`config.mk`:
```
export PLATFORM = asap7
export DESIGN_NAME = fifo_wr_arb_rr
export DESIGN_NICKNAME = d
export VERILOG_FILES = /design/src/rtl/fifo_wr_arb_rr.sv
export SDC_FILE = /design/constraint.sdc
export NUM_CORES = 1
export LEC_CHECK = 0
export BUFFER_PORTS_ARGS = -buffer_cell BUFx2_ASAP7_75t_R
export CORE_MARGIN = 1.5
export CORE_UTILIZATION = 40
export CORNER = TC
export DETAILED_ROUTE_END_ITERATION = 12
export PLACE_DENSITY = 0.79
export SKIP_CTS_REPAIR_TIMING = 1
export SLEW_MARGIN = 20
export SYNTH_ARGS = -nofsm -noshare
export SYNTH_HDL_FRONTEND = slang
export SYNTH_SLANG_ARGS = --single-unit
```
`constraint.sdc`:
```
# times in ps, capacitances in fF
create_clock -name clk -period 310 [get_ports clk]
set_clock_uncertainty 5 [all_clocks]
set_input_delay 31 -clock clk [delete_from_list [all_inputs] [get_ports clk]]
set_output_delay 31 -clock clk [all_outputs]
set_load 2 [all_outputs]
```
`src/rtl/fifo_wr_arb_rr.sv`:
```
// Packet-atomic round-robin arbiter for the write port of a shared single-clock FIFO.
// A grant is held from the first beat to the last beat of a packet. A packet that runs too long is cut off and flagged.
module fifo_wr_arb_rr #(
    parameter  int CHN_NUM = 4,
    parameter  int DATA_WD = 32,
    parameter  int BST_MAX = 8,
    localparam int CHN_WD  = (CHN_NUM > 1) ? $clog2(CHN_NUM) : 1,
    localparam int BST_WD  = $clog2(BST_MAX + 1)
) (
    input  logic                       clk,
    input  logic                       rst,
    input  logic [CHN_NUM-1:0]         req_val_i,
    input  logic [CHN_NUM*DATA_WD-1:0] req_dat_i,
    input  logic [CHN_NUM-1:0]         req_lst_i,
    output logic [CHN_NUM-1:0]         req_rdy_o,
    output logic                       fifo_wr_val_o,
    output logic [DATA_WD-1:0]         fifo_wr_dat_o,
    input  logic                       fifo_wr_ful_i,
    output logic                       gnt_bsy_o,
    output logic [CHN_WD-1:0]          gnt_idx_o,
    output logic [15:0]                pkt_cnt_o,
    output logic                       err_o
);

    typedef enum logic {IDLE, BUSY} state_t;

    state_t              state_q, state_d;
    logic [CHN_WD-1:0]   ptr_q, ptr_d;
    logic [CHN_WD-1:0]   idx_q, idx_d;
    logic [BST_WD-1:0]   cnt_q, cnt_d;
    logic [15:0]         pkt_q, pkt_d;
    logic                err_q, err_d;

    logic [CHN_WD-1:0]   cand;
    logic [CHN_WD-1:0]   pick_idx;
    logic                pick_ok;
    logic [CHN_WD-1:0]   sel;
    logic                sel_val;
    logic                sel_lst;
    logic                xfer;
    logic [CHN_WD-1:0]   nxt_ptr;

    // Scan downwards from the farthest candidate so that the last hit is the first one at or after ptr.
    always_comb begin
        cand     = '0;
        pick_idx = '0;
        pick_ok  = 1'b0;
        for (int k = CHN_NUM - 1; k >= 0; k--) begin
            cand = CHN_WD'((int'(ptr_q) + k) % CHN_NUM);
            if (req_val_i[cand]) begin
                pick_ok  = 1'b1;
                pick_idx = cand;
            end
        end
    end

    assign sel     = (state_q == BUSY) ? idx_q : pick_idx;
    assign sel_val = (state_q == BUSY) ? req_val_i[idx_q] : pick_ok;
    assign sel_lst = req_lst_i[sel];
    assign xfer    = sel_val && !fifo_wr_ful_i;
    assign nxt_ptr = (sel == CHN_WD'(CHN_NUM - 1)) ? '0 : sel + 1'b1;

    always_comb begin
        req_rdy_o     = '0;
        fifo_wr_dat_o = '0;
        for (int k = 0; k < CHN_NUM; k++) begin
            if (xfer && (sel == CHN_WD'(k))) begin
                req_rdy_o[k]  = 1'b1;
                fifo_wr_dat_o = req_dat_i[k*DATA_WD +: DATA_WD];
            end
        end
    end

    assign fifo_wr_val_o = xfer;

    // NOTE: every next-state value takes its current value first, so no path through the case leaves a latch.
    always_comb begin
        state_d = state_q;
        ptr_d   = ptr_q;
        idx_d   = idx_q;
        cnt_d   = cnt_q;
        pkt_d   = pkt_q;
        err_d   = err_q;
        case (state_q)
            IDLE: begin
                if (xfer) begin
                    idx_d = sel;
                    if (sel_lst) begin
                        ptr_d = nxt_ptr;
                        pkt_d = pkt_q + 16'd1;
                    end else begin
                        state_d = BUSY;
                        cnt_d   = BST_WD'(1);
                    end
                end
            end
            BUSY: begin
                if (xfer) begin
                    if (sel_lst || ((cnt_q + 1'b1) == BST_WD'(BST_MAX))) begin
                        state_d = IDLE;
                        ptr_d   = nxt_ptr;
                        pkt_d   = pkt_q + 16'd1;
                        cnt_d   = '0;
                        if (!sel_lst) err_d = 1'b1;
                    end else begin
                        cnt_d = cnt_q + 1'b1;
                    end
                end
            end
            default: state_d = IDLE;
        endcase
    end

    // NOTE: registers use non-blocking assignments so that every flop samples values from before the edge.
    always_ff @(posedge clk) begin
        if (rst) begin
            state_q <= IDLE;
            ptr_q   <= '0;
            idx_q   <= '0;
            cnt_q   <= '0;
            pkt_q   <= '0;
            err_q   <= 1'b0;
        end else begin
            state_q <= state_d;
            ptr_q   <= ptr_d;
            idx_q   <= idx_d;
            cnt_q   <= cnt_d;
            pkt_q   <= pkt_d;
            err_q   <= err_d;
        end
    end

    assign gnt_bsy_o = (state_q == BUSY);
    assign gnt_idx_o = idx_q;
    assign pkt_cnt_o = pkt_q;
    assign err_o     = err_q;

endmodule

```
# After elaboration in Yosys (flattened, before gate mapping)
# Cells that the tools add are included.
dict set report totals {
  regBits 26
  in_bits 139
  out_inout_bits 57
}
dict set report op_classes {
  addsub 6
  order_cmp 6
  eq_ne 9
  mux 51
  n_bitwise 2
  reduce_logical 12
}
# operator count
set op_table {}
lappend op_table {{$mux W32} 4}
lappend op_table {{$mux W16} 4}
lappend op_table {{$pmux W16 S2} 1}
lappend op_table {{$mux W2} 10}
lappend op_table {{$mux W1} 19}
lappend op_table {{$lt A2 B3 Y1 const B} 6}
lappend op_table {{$add A16 B1 Y16 const B} 1}
lappend op_table {{$mux W4} 4}
lappend op_table {{$bmux W1 S2} 6}
lappend op_table {{$pmux W4 S2} 1}
lappend op_table {{$reduce_and A4 Y1} 2}
lappend op_table {{$ne A2 B2 Y1 const B} 3}
lappend op_table {{$logic_and A1 B1 Y1} 5}
lappend op_table {{$add A2 B1 Y2 const B} 2}
lappend op_table {{$add A2 B2 Y2 const B} 2}
lappend op_table {{$add A4 B1 Y4 const B} 1}
lappend op_table {{$eq A2 B2 Y1 const B} 2}
lappend op_table {{$eq A4 B4 Y1 const B} 1}
lappend op_table {{$ne A2 B1 Y1 const B} 2}
lappend op_table {{$pmux W2 S2} 1}
lappend op_table {{$reduce_and A3 Y1} 1}
lappend op_table {{$eq A2 B1 Y1 const B} 1}
lappend op_table {{$logic_not A2 Y1} 1}
lappend op_table {{$not A1 Y1} 2}
lappend op_table {{4 further kinds} 4}

# Depth between registers and ports, before layout
# Gate-level depths: netlist of the first run.
dict set report logic_depth {
  depth_word 14
  ltp_mapped 9
  depth_no_buf 8
}

# Worst setup path after synthesis of the first run
# No wires, ideal clock.
dict set report synth_timing {
  kind {register to output}
  start {register ptr_q[1]}
  end {output fifo_wr_dat_o[7]}
  t_arrival_ps 327.7
  required_ps 274.0
  slack_ps -53.7
  stages_incl_launch_ff 9
  n_path_buf 1
  path_cell_list {DFFHQNx1 > AND2x2 > AO21x1 > AO221x2 > AND2x2 > OA211x2 > BUFx2 > AO22x1 > AO221x1}
}
dict set report synth_between {
  elab_chain_len 14
  elab_cells_between_ends 34
  classes_between {3 x add/sub; 3 x eq/ne; 22 x mux; 6 x reduce/logical}
}
# item line_no
set synth_rtl {}
lappend synth_rtl {{start: declaration} 28} ;# logic [CHN_WD-1:0] ptr_q, ptr_d;
lappend synth_rtl {{start signal: assignment} 125} ;# ptr_q <= ptr_d;
lappend synth_rtl {{$add A2 B2 Y2} 49} ;# cand = CHN_WD'((int'(ptr_q) + k) % CHN_NUM);
lappend synth_rtl {{$bmux W1 S2} 50} ;# if (req_val_i[cand]) begin
lappend synth_rtl {{$mux W1 (not written as such)} 50}
lappend synth_rtl {{$mux W2 / $mux W1 (equally long branches) (4 in a row)} 50}
lappend synth_rtl {{$mux W2 / $mux W1 (equally long branches)} {57, 58}}
lappend synth_rtl {{$logic_not A2 Y1 / $logic_and A1 B1 Y1 (equally long branches)} {67, 60}}
lappend synth_rtl {{$logic_and A1 B1 Y1} 67} ;# if (xfer && (sel == CHN_WD'(k))) begin
lappend synth_rtl {{$mux W32 (3 in a row)} 67}
lappend synth_rtl {{$mux W32 (*)} 67}
lappend synth_rtl {{end: declaration} 17} ;# output logic [DATA_WD-1:0] fifo_wr_dat_o,
# Every way passes the cells marked *; elsewhere a longest branch is shown, timed or not. The select of a mux whose other input is x is not followed.

# Final worst setup path of the first run
dict set report layout_timing {
  start {register ptr_q[1]}
  end {output fifo_wr_dat_o[11]}
}
# The elaborated chain is that of the path after synthesis.

==> summary.md, run 1 <==
| Metric | Value |
|---|---|
| M2 wire length | 486 microns |
| Worst-margin pin slew | 85.78 ps |
| Initial core utilization | 0.4173 |
| Slowest CP cell | DFFHQNx1 |
| Die X | 12.54 microns |
| Place WS | -45.91 ps |
| IR drop worst, VDD | 2.151 mV |
| Routed M3 length | 684 microns |
| RSZ-0062 raised after global routing | yes |
| Final std cells w/o fill | 616 |
| Final-report hold violation count | 0 |
| Synth-to-layout area growth | 64.12% |
| Total Wirelength | 1.486 mm |
| Vias per inst | 7.203 |
| Fin crit share | 1.359 |
| Final setup vio count | 61 |
| Core Region | 87.25 sq um |
| Seq/Total Area, Yosys | 0.2082 |
| I/O pins | 196 |
| Share of total power in the clock network | 0.100 |
| Placed Instance Area | 56.92 sq um |
| RePlAce Congestion | 0.5680 |
| Port Buf Inserts | 195 |
| Yosys top cell by area | DFFHQNx1 |
| Synth top area cells | DFFHQNx1 21%, AO221x1 14%, AO22x1 12% |
| Comb power frac | 0.666 |
| Highest clock rate | 2373 MHz |
| Primary FF master, synth | DFFHQNx1 |
| First-pass GRT wire length | 2.168 mm |
| WL/cell | 2.412 microns |
| Critical-path cell list | AND2x2 -> AO21x1 -> AO221x2 -> AND2x2 -> OA211x2 -> BUFx6f -> AO22x1 -> AO221x1 -> BUFx3 |
| Cell mode on critical path | AND2x2 |
| Worst EP required | 274 ps |
| Final worst slack | -111.3 ps |
| Violated checks | setup timing |
| Arrival time at the worst endpoint | 385 ps |
| Crit Path Max Fanout | 20 |
| DRT iter0 DRCs | 123 |
| Net Count, Synth | 433 |
| Placed cells | 599 |
| NumNets Final | 688 |
| Worst skew pair latency | 53 ps |
| Worst rel slew slack | 0.7319 |
| Synthesized area per cell | 0.1238 sq um |
| Clock tree from TritonCTS | built |
| Detail Placement HPWL | 1.229 mm |
| Internal | 299.1 uW |
| Synthesis Warnings | 1 |
| Share of layout cells above drive strength 1 | 0.6058 |
| Total gr overflow | 0 |
| Row cnt | 34 |
| Count leader, synth | INVx1 |
| Die footprint | 157.3 sq um |
| Die height | 12.54 microns |
| Pin count of the biggest net entering global routing | 31 |
| H-tree depth | 1 |
| Netlist cell types | 35 |
| Fin. max-slew vios | 0 |
| Sw frac | 0.3689 |
| Synth top area share | 0.2082 |
| Setup tns final | -4919 ps |
| Reg power frac | 0.234 |
| Residual DRC count | 0 |
| Leak | 0.05758 uW |
| Number of global-route vias before repair | 4,116 |
| CTS clock-pin slew for the worst setup and hold paths | 46 ps |
| Synth cell count leaders | 37 x INVx1, 34 x AO221x1, 33 x AO22x1, 26 x DFFHQNx1, 17 x BUFx2 |
| CTS sink count | 26 |
| Min Clock Period, post-route | 421.3 ps |
| Num CTS Buffers | 3 |
| FF+latch count, synth | 26 |
| DRT antenna net count | 0 |
| Clk root buf | BUFx2 |
| Critical path startpoint category | register |
| Synth Cell Area | 36.41 sq um |
| Antenna cells | 0 |
| Psw | 174.9 uW |
| Endpoint type of the worst setup path | output pin |
| Via count | 4,437 |
| Syn Inst Count | 294 |
| Fin area | 59.75 sq um |
| Max Buffers Root-to-Sink | 2 |
| Hold Path Class | input port to register |
| CP Class | register to output pin |
| Maxcap violations | 0 |
| Drt pass-1 iters | 4 |
| Total Routing Usage GR | 0.1046 |
| Status | finished with violations |
| Slowest stage delay, CP | 65 ps |
| Power density cells | 7933 mW/mm^2 |
| M4 routed WL | 229 microns |
| Post-synth ARST share | 0 |
## path summary, 6_finish.rpt
path | startpoint | to | slack, ps | cells past startpoint
min reg2reg | err_o$_SDFFE_PP0P_ | err_o$_SDFFE_PP0P_ | 48 | 1
max reg2reg | ptr_q[1]$_SDFFE_PP0P_ | pkt_cnt_o[0]$_SDFFE_PP0P_ | -67 | 13
max | ptr_q[1]$_SDFFE_PP0P_ | fifo_wr_dat_o[11] | -111 | 9
min | rst | ptr_q[0]$_SDFFE_PP0P_ | 9 | 3
## logic make-up after synthesis
logic type             synth area share
AO/OA/AOI/OAI                    0.4962
AND/OR/NAND/NOR                  0.2014
buffers and inverters           0.08971
flip-flops                       0.2082
XOR/XNOR                       0.004405
## final cells by class
class | instances | area [sq um]
repair buffers | 270 | 22.29
inverters | 39 | 1.735
clock buffers | 4 | 0.3353
multi-input cells | 209 | 25.81
flip-flops and latches | 26 | 7.596
well taps | 68 | 1.983
fillers | 451 | 27.50
## layout by cell type (no fill, tap or decap), drive strengths merged
master    n
AND3      6
AND2      6
AOI22     1
AO21     14
OA211    13
AOI221    2
OA31      1
NAND3     2
OR2       6
NOR3      1
AO31     11
AOI21     6
OR3      14
OR4      12
XNOR2     1
OA21      7
INV      39
AND5      5
AO22     33
AO221    35
AOI211    1
OAI21     8
NOR2     13
AND4      2
OR5       3
DFFHQN   26
NAND2     6
BUF     274
## metrics by stage
step                      total power, uW  hold WS, ps  utilization
final                               474.0        9.166       0.6848
after global routing                487.8        8.913       0.6848
after CTS                           430.2        9.802       0.6563
after detailed placement            387.8        49.57       0.6524
after global placement              384.5        48.52       0.6524
after floorplan                     274.7        39.50            -
## power by group through the flow
stage                     Clock (uW)  Combinational, uW  Sequential, uW
after detailed placement           0                273             115
after floorplan                    0                157             118
after global placement             0                270             115
after global routing            49.6                327             111
after CTS                       46.6                273             110
final                           47.4                316             111
## critical path: cells and delay by family (launching register included)
| family | cells | cell delay (ps) |
|---|---|---|
| compound gates | 5 | 166 |
| buf+inv | 2 | 46 |
| simple gates | 2 | 51 |
| flops | 1 | 65 |
## layer usage
| metal | part of all wire | vias to the layer above | GRT usage |
|---|---|---|---|
| M1 | - | 1670 | - |
| M2 | 0.33 | 2286 | 0.2164 |
| M3 | 0.46 | 406 | 0.2028 |
| M4 | 0.15 | 75 | 0.05206 |
| M5 | 0.057 | 0 | 0.03954 |
| M6 | 0 | 0 | 0 |
| M7 | 0 | - | 0 |
## flip-flops by register name, summed over array words and instances, names as in the netlist
register and flops:
cnt_q 4, ptr_q 2, pkt_cnt_o 16, gnt_idx_o 2
gnt_bsy_o 1, err_o 1
(Power assumes the default switching activity.)
==> inputs of run 2 (changes only) <==
Settings changed: CORE_MARGIN 1.5 to 0.5.
==> run 2 against run 1 <==
Against the previous run:
- the run still ends with setup timing unresolved
- global-route usage is 1.9 points higher
- total power down 2.2%
- worst hold slack improved by 4.6 ps
- die area decreased by 29%
- core utilization is 0.94 points lower
- flip-flop and latch count unchanged
- setup slack gained 4.7 ps
- critical endpoint is now fifo_wr_dat_o[4]
- critical path depth stayed put
- clock-buffer cell count decreased by 1
- non-clock buffer count fell by 6
==> summary.md, run 2 (synthesis gave the netlist of run 1 again) <==
| Metric | Value |
|---|---|
| Status | finished with violations |
| Violated checks | setup timing |
| Psw | 172.5 uW (-1.4%) |
| Worst skew pair latency | 51 ps (-2 ps) |
| Max reg flops | 16 (unchanged) |
| Detail Placement HPWL | 997.4 microns (-19%) |
| DRT iter0 DRCs | 147 (+20%) |
| Core Region | 89.30 sq um (+2.4%) |
| Die height | 10.54 microns (-16%) |
| Power density cells | 7684 mW/mm^2 (-3.1%) |
| Max Buffers Root-to-Sink | 2 (unchanged) |
| Initial core utilization | 0.4077 (-0.009602) |
| Fin. max-slew vios | 0 (unchanged) |
| Residual DRC count | 0 (unchanged) |
| Hold Path Class | input port to register |
| Post-layout util | 0.6754 (-0.009397) |
| Critical-path cell list | BUFx3 -> AO21x1 -> AO221x2 -> AND2x2 -> OA211x2 -> BUFx6f -> AO22x1 -> AO221x1 -> BUFx3 |
| Placed cells | 595 (-0.67%) |
| RePlAce Congestion | 0.6059 (+6.7%) |
| Total Routing Usage GR | 0.1238 (+0.01913) |
| Sw frac | 0.3721 (+0.003144) |
| Final setup vio count | 61 (unchanged) |
| Drt pass-1 iters | 4 (unchanged) |
| Max layer used | M5 |
| Clock tree from TritonCTS | built |
| I/O pins | 196 (unchanged) |
| Final-report hold violation count | 0 (unchanged) |
| R2R Setup Slk | -53 ps (+15 ps) |
| Slowest CP cell | DFFHQNx1 |
| H-tree depth | 1 (unchanged) |
| Placed Instance Area | 56.45 sq um (-0.82%) |
| Leak | 0.05786 uW (+0.49%) |
| Final std cells w/o fill | 612 (-0.65%) |
| Cell mode on critical path | BUFx3 |
| CTS clock-pin slew for the worst setup and hold paths | 41 ps (-6 ps) |
| Number of global-route vias before repair | 3,973 (-3.5%) |
| Num CTS Buffers | 3 (unchanged) |
| Internal | 291.0 uW (-2.7%) |
| Worst r2r src | ptr_q[1]$_SDFFE_PP0P_ |
| Total gr overflow | 0 (unchanged) |
| Routed M3 length | 611 microns (-11%) |
| First-pass GRT wire length | 1.797 mm (-17%) |
| R2R Path End | pkt_cnt_o[4]$_SDFFE_PP0P_ |
| Most frequent cells in the layout | 170 x BUFx2, 77 x BUFx3, 37 x INVx1 |
| Vias per inst | 7.062 (-2.0%) |
| IR drop worst, VDD | 2.310 mV (+7.4%) |
| Port Buf Inserts | 195 (unchanged) |
| Via count | 4,322 (-2.6%) |
| Fin crit share | 1.344 (-0.01521) |
| Worst EP required | 274 ps (about the same) |
| Die X | 10.54 microns (-16%) |
| Worst-margin pin slew | 144.3 ps (+58.47 ps) |
| Slowest stage delay, CP | 64 ps (about the same) |
| Die footprint | 111.1 sq um (-29%) |
| Hold endpoint | ptr_q[0]$_SDFFE_PP0P_ |
| Total Wirelength | 1.267 mm (-15%) |
| Crit path launch | ptr_q[1]$_SDFFE_PP0P_ |
| Arrival time at the worst endpoint | 381 ps (-5 ps) |
| Reg power frac | 0.240 (+0.006) |
| DRT antenna net count | 0 (unchanged) |
| Total power | 463.5 uW (-2.2%) |
| Most common cell after layout, fill and taps aside | BUFx2 |
| Antenna cells | 0 (unchanged) |
| Final worst slack | -106.6 ps (+4.716 ps) |
| M2 wire length | 374 microns (-23%) |
| Highest clock rate | 2400 MHz (+1.1%) |
| Min-delay src | rst |
| Row cnt | 35 (+2.9%) |
| Maxcap violations | 0 (unchanged) |
| NumNets Final | 683 (-0.73%) |
| Crit Path Max Fanout | 21 (+5.0%) |
| Fin area | 60.32 sq um (+0.95%) |
| M4 routed WL | 190 microns (-17%) |
| RSZ-0062 raised after global routing | yes |
| Synth-to-layout area growth | 65.68% |
| Endpoint type of the worst setup path | output pin |
| Worst rel slew slack | 0.5492 (-0.1827) |
| Share of layout cells above drive strength 1 | 0.6107 (+0.004862) |
| Hold path depth | 3 (unchanged) |
| Share of total power in the clock network | 0.083 (-0.017) |
| Comb power frac | 0.677 (+0.011) |
| Reg2reg path depth | 11 (-2) |
| CP Class | register to output pin |
| CTS sink count | 26 (unchanged) |
| WL/cell | 2.070 microns (-14%) |
| Clk root buf | BUFx2 |
| Min Clock Period, post-route | 416.6 ps (-4.716 ps) |
| Pin count of the biggest net entering global routing | 30 (-3.2%) |
| Critical path startpoint category | register |
## run 2: changes by cell type in the layout (fill, tap and decap cells not counted), moves of 2 or more
cell / previous run / this run
BUFx2: 172 / 170
AND5x2: 0 / 5
AND5x1: 5 / 0
BUFx4f: 2 / 0
BUFx6f: 13 / 19
BUFx3: 85 / 77
## run 2: final cells by class
| class | count | area (sq um) |
|---|---|---|
| clock buffers | 3 | 0.2187 |
| inverters | 39 | 1.735 |
| multi-input cells | 210 | 26.78 |
| well taps | 70 | 2.041 |
| repair buffers | 264 | 21.94 |
| fillers | 449 | 28.99 |
| flip-flops and latches | 26 | 7.596 |
## run 2: worst max path at each step
| stage | endpoint | cells after the start |
|---|---|---|
| detailed placement | fifo_wr_dat_o[4] | 9 |
| CTS | fifo_wr_dat_o[4] | 9 |
| global placement | fifo_wr_dat_o[1] | 9 |
| global route | fifo_wr_dat_o[4] | 10 |
| floorplan | fifo_wr_dat_o[15] | 9 |
| finish | fifo_wr_dat_o[4] | 9 |
## run 2: per-stage QoR
stage	TNS [ps]	hold slack, ps	worst slack (ps)
2_1_floorplan	-2037	39.50	-51.58
3_3_place_gp	-1760	48.66	-41.00
3_5_place_dp	-1941	49.21	-44.64
4_1_cts	-4214	12.38	-106.2
5_1_grt	-4983	15.51	-117.1
6_report	-4442	13.80	-106.6
## run 2: power groups by stage
stage | registers (uW) | logic [uW] | clock network, uW
after floorplan | 118 | 157 | 0
after global placement | 115 | 267 | 0
after detailed placement | 115 | 270 | 0
after CTS | 111 | 270 | 38.4
after global routing | 111 | 324 | 40.0
final | 111 | 314 | 38.3
## run 2: per-layer routing
| layer | GRT usage | vias up |
|---|---|---|
| M3 | 0.2505 | 377 |
| M4 | 0.03805 | 101 |
| M7 | 0 | - |
| M1 | - | 1661 |
| M2 | 0.2577 | 2183 |
| M5 | 0.05572 | 0 |
| M6 | 0 | 0 |
## run 2: critical path, delay by kind of cell (launching register included)
| family | cells | cell delay, ps |
|---|---|---|
| DFF | 1 | 64 |
| and+or+nand+nor | 1 | 24 |
| AOI/OAI and AO/OA | 5 | 165 |
| buffers and inverters | 3 | 76 |
==> inputs of run 3 (changes only) <==
Settings changed: CELL_PAD_IN_SITES_DETAIL_PLACEMENT set to 1, CELL_PAD_IN_SITES_GLOBAL_PLACEMENT set to 1, CORE_UTILIZATION 40 to 28, PLACE_DENSITY 0.79 to not set, PLACE_DENSITY_LB_ADDON set to 0.1.
==> run 3 against run 2 <==
Against the previous run:
- the flow still finishes with violations (setup timing)
- sequential power hardly changed
- clock power up 42%
- highest routed layer unchanged
- non-clock buffer count up 9
- final area rose by 2.1%
- die area up 38%
- first-iteration DRC count decreased by 24%
==> summary.md, run 3 (synthesis gave the netlist of run 1 again) <==
| Metric | Value |
|---|---|
| Leak | 0.05935 uW (+2.6%) |
| NumNets Final | 692 (+1.3%) |
| DRT iter0 DRCs | 111 (-24%) |
| Total power | 480.5 uW (+3.7%) |
| Initial core utilization | 0.2831 (-0.1246) |
| Post-layout util | 0.4789 (-0.1965) |
| Highest clock rate | 2402 MHz (about the same) |
| CP Buf/Inv Count | 3 (unchanged) |
| Fin area | 61.59 sq um (+2.1%) |
| WL/cell | 2.184 microns (+5.5%) |
| Residual DRC count | 0 (unchanged) |
| Worst EP required | 274 ps (about the same) |
| Final setup vio count | 60 (-1.6%) |
| Core Region | 128.6 sq um (+44%) |
| RSZ-0062 raised after global routing | yes |
| CTS sink count | 26 (unchanged) |
| Vias per inst | 6.951 (-1.6%) |
| Arrival time at the worst endpoint | 380 ps (about the same) |
| Hold Path Class | input port to register |
| Final-report hold violation count | 0 (unchanged) |
| Detail Placement HPWL | 1.111 mm (+11%) |
| Row cnt | 42 (+20%) |
| Maxcap violations | 0 (unchanged) |
| Clock tree from TritonCTS | built |
| CP Class | register to output pin |
| Fin. max-slew vios | 0 (unchanged) |
| Fin crit share | 1.343 (about the same) |
| Total Wirelength | 1.389 mm (+9.6%) |
| Antenna cells | 0 (unchanged) |
| Cell mode on critical path | AO21x1 |
| Worst skew pair latency | 55 ps (+4 ps) |
| Number of global-route vias before repair | 4,163 (+4.8%) |
| Num CTS Buffers | 3 (unchanged) |
| Status | finished with violations |
| R2R Setup Slk | -51 ps (+2 ps) |
| Cell depth of the worst setup path | 10 (+1) |
| Crit Path Max Fanout | 14 (-33%) |
| Reg2reg path depth | 10 (-1) |
| Critical-path cell list | AND2x2 -> AO21x1 -> AO21x1 -> OAI21x1 -> INVx2 -> OA211x2 -> BUFx6f -> AO22x1 -> AO221x1 -> BUFx3 |
| Crit path launch | gnt_idx_o[0]$_SDFFE_PP0P_ |
| Synth-to-layout area growth | 69.16% |
| # fillers | 953 (+110%) |
| Worst r2r src | ptr_q[1]$_SDFFE_PP0P_ |
| Max Buffers Root-to-Sink | 2 (unchanged) |
| Pin count of the biggest net entering global routing | 23 (-23%) |
| I/O pins | 196 (unchanged) |
| Placed cells | 617 (+3.7%) |
| Die height | 12.40 microns (+18%) |
| Worst Setup EP | fifo_wr_dat_o[21] |
| Slowest CP cell | DFFHQNx1 |
| Worst rel slew slack | 0.5934 (+0.04419) |
| Power density cells | 7802 mW/mm^2 (+1.5%) |
| Share of layout cells above drive strength 1 | 0.6159 (+0.005241) |
| IR drop worst, VDD | 3.408 mV (+48%) |
| R2R Path End | pkt_cnt_o[2]$_SDFFE_PP0P_ |
| Endpoint type of the worst setup path | output pin |
| Most frequent cells in the layout | 165 x BUFx2, 90 x BUFx3, 37 x INVx1 |
| Violated checks | setup timing |
| Total gr overflow | 0 (unchanged) |
| Max reg flops | 16 (unchanged) |
| Critical path startpoint category | register |
| Slowest stage delay, CP | 67 ps (+4 ps) |
| Final std cells w/o fill | 636 (+3.9%) |
| Die footprint | 153.8 sq um (+38%) |
| Placed Instance Area | 57.68 sq um (+2.2%) |
| Via count | 4,421 (+2.3%) |
| First-pass GRT wire length | 2.038 mm (+13%) |
| DRT antenna net count | 0 (unchanged) |
| CTS clock-pin slew for the worst setup and hold paths | 28 ps (-12 ps) |
| Min Clock Period, post-route | 416.4 ps (-0.2290 ps) |
| Clk root buf | BUFx4 |
| Worst-margin pin slew | 130.1 ps (-14.14 ps) |
| Final worst slack | -106.4 ps (+0.2290 ps) |
| Die X | 12.40 microns (+18%) |
| Min-delay src | rst |
| Final hold slack | 11.68 ps (-2.117 ps) |
| Total Routing Usage GR | 0.1033 (-0.02046) |
| Drt pass-1 iters | 4 (unchanged) |
| RePlAce Congestion | 0.5611 (-7.4%) |
| Most common cell after layout, fill and taps aside | BUFx2 |
| Port Buf Inserts | 195 (unchanged) |
| H-tree depth | 1 (unchanged) |
| Crit-path leading delay family | compound AO/OA/AOI/OAI gates |
[run 3: cell count changes in the layout (fill, tap and decap cells not counted), sizes merged]
| cell | change |
|---|---|
| BUF | +10 |
[run 3: layer usage]
layer | routed length [microns] | track usage | part of all wire
M3 | 624 | 0.1982 | 0.45
M5 | 81 | 0.03274 | 0.058
M6 | 0 | 0 | 0
M4 | 148 | 0.04138 | 0.11
M7 | 0 | 0 | 0
M2 | 534 | 0.2324 | 0.38
[run 3: worst reg2reg max path, stage delays in order (launching register included)]
cell	delay [ps]
DFFHQNx1	60
BUFx3	29
OR2x2	27
OA21x2	30
OAI21x1	26
BUFx3	25
AOI221x1	29
OAI21x1	37
BUFx3	34
AO31x2	23
OA211x2	26
[run 3: cell type report]
type / instances / area, sq um / area share
clock buffers: 4 / 0.4228 / 0.006866
inverters: 39 / 1.735 / 0.02817
multi-input cells: 210 / 26.71 / 0.4337
flip-flops and latches: 26 / 7.582 / 0.1231
well taps: 84 / 2.449 / 0.03977
repair buffers: 273 / 22.69 / 0.3684
[run 3: worst min path at each step]
stage,to,slack (ps),cells past startpoint
5_1_grt,ptr_q[0]$_SDFFE_PP0P_,12,3
6_report,err_o$_SDFFE_PP0P_,12,3
2_1_floorplan,pkt_cnt_o[5]$_SDFFE_PP0P_,39,2
3_3_place_gp,err_o$_SDFFE_PP0P_,48,1
4_1_cts,err_o$_SDFFE_PP0P_,12,3
3_5_place_dp,err_o$_SDFFE_PP0P_,49,1
[run 3: stage by stage]
step / TNS, ps / setup WS [ps]
2_1_floorplan: -2037 / -51.58
3_3_place_gp: -1875 / -40.57
3_5_place_dp: -2006 / -42.97
4_1_cts: -4343 / -107.4
5_1_grt: -5267 / -118.9
6_report: -4519 / -106.4
[run 3: report_power, final]
group          switching, uW  total, uW  internal, uW
registers               3.92        110           106
clock network           30.6       54.2          23.6
logic                    141        316           175
total                    176        480           305
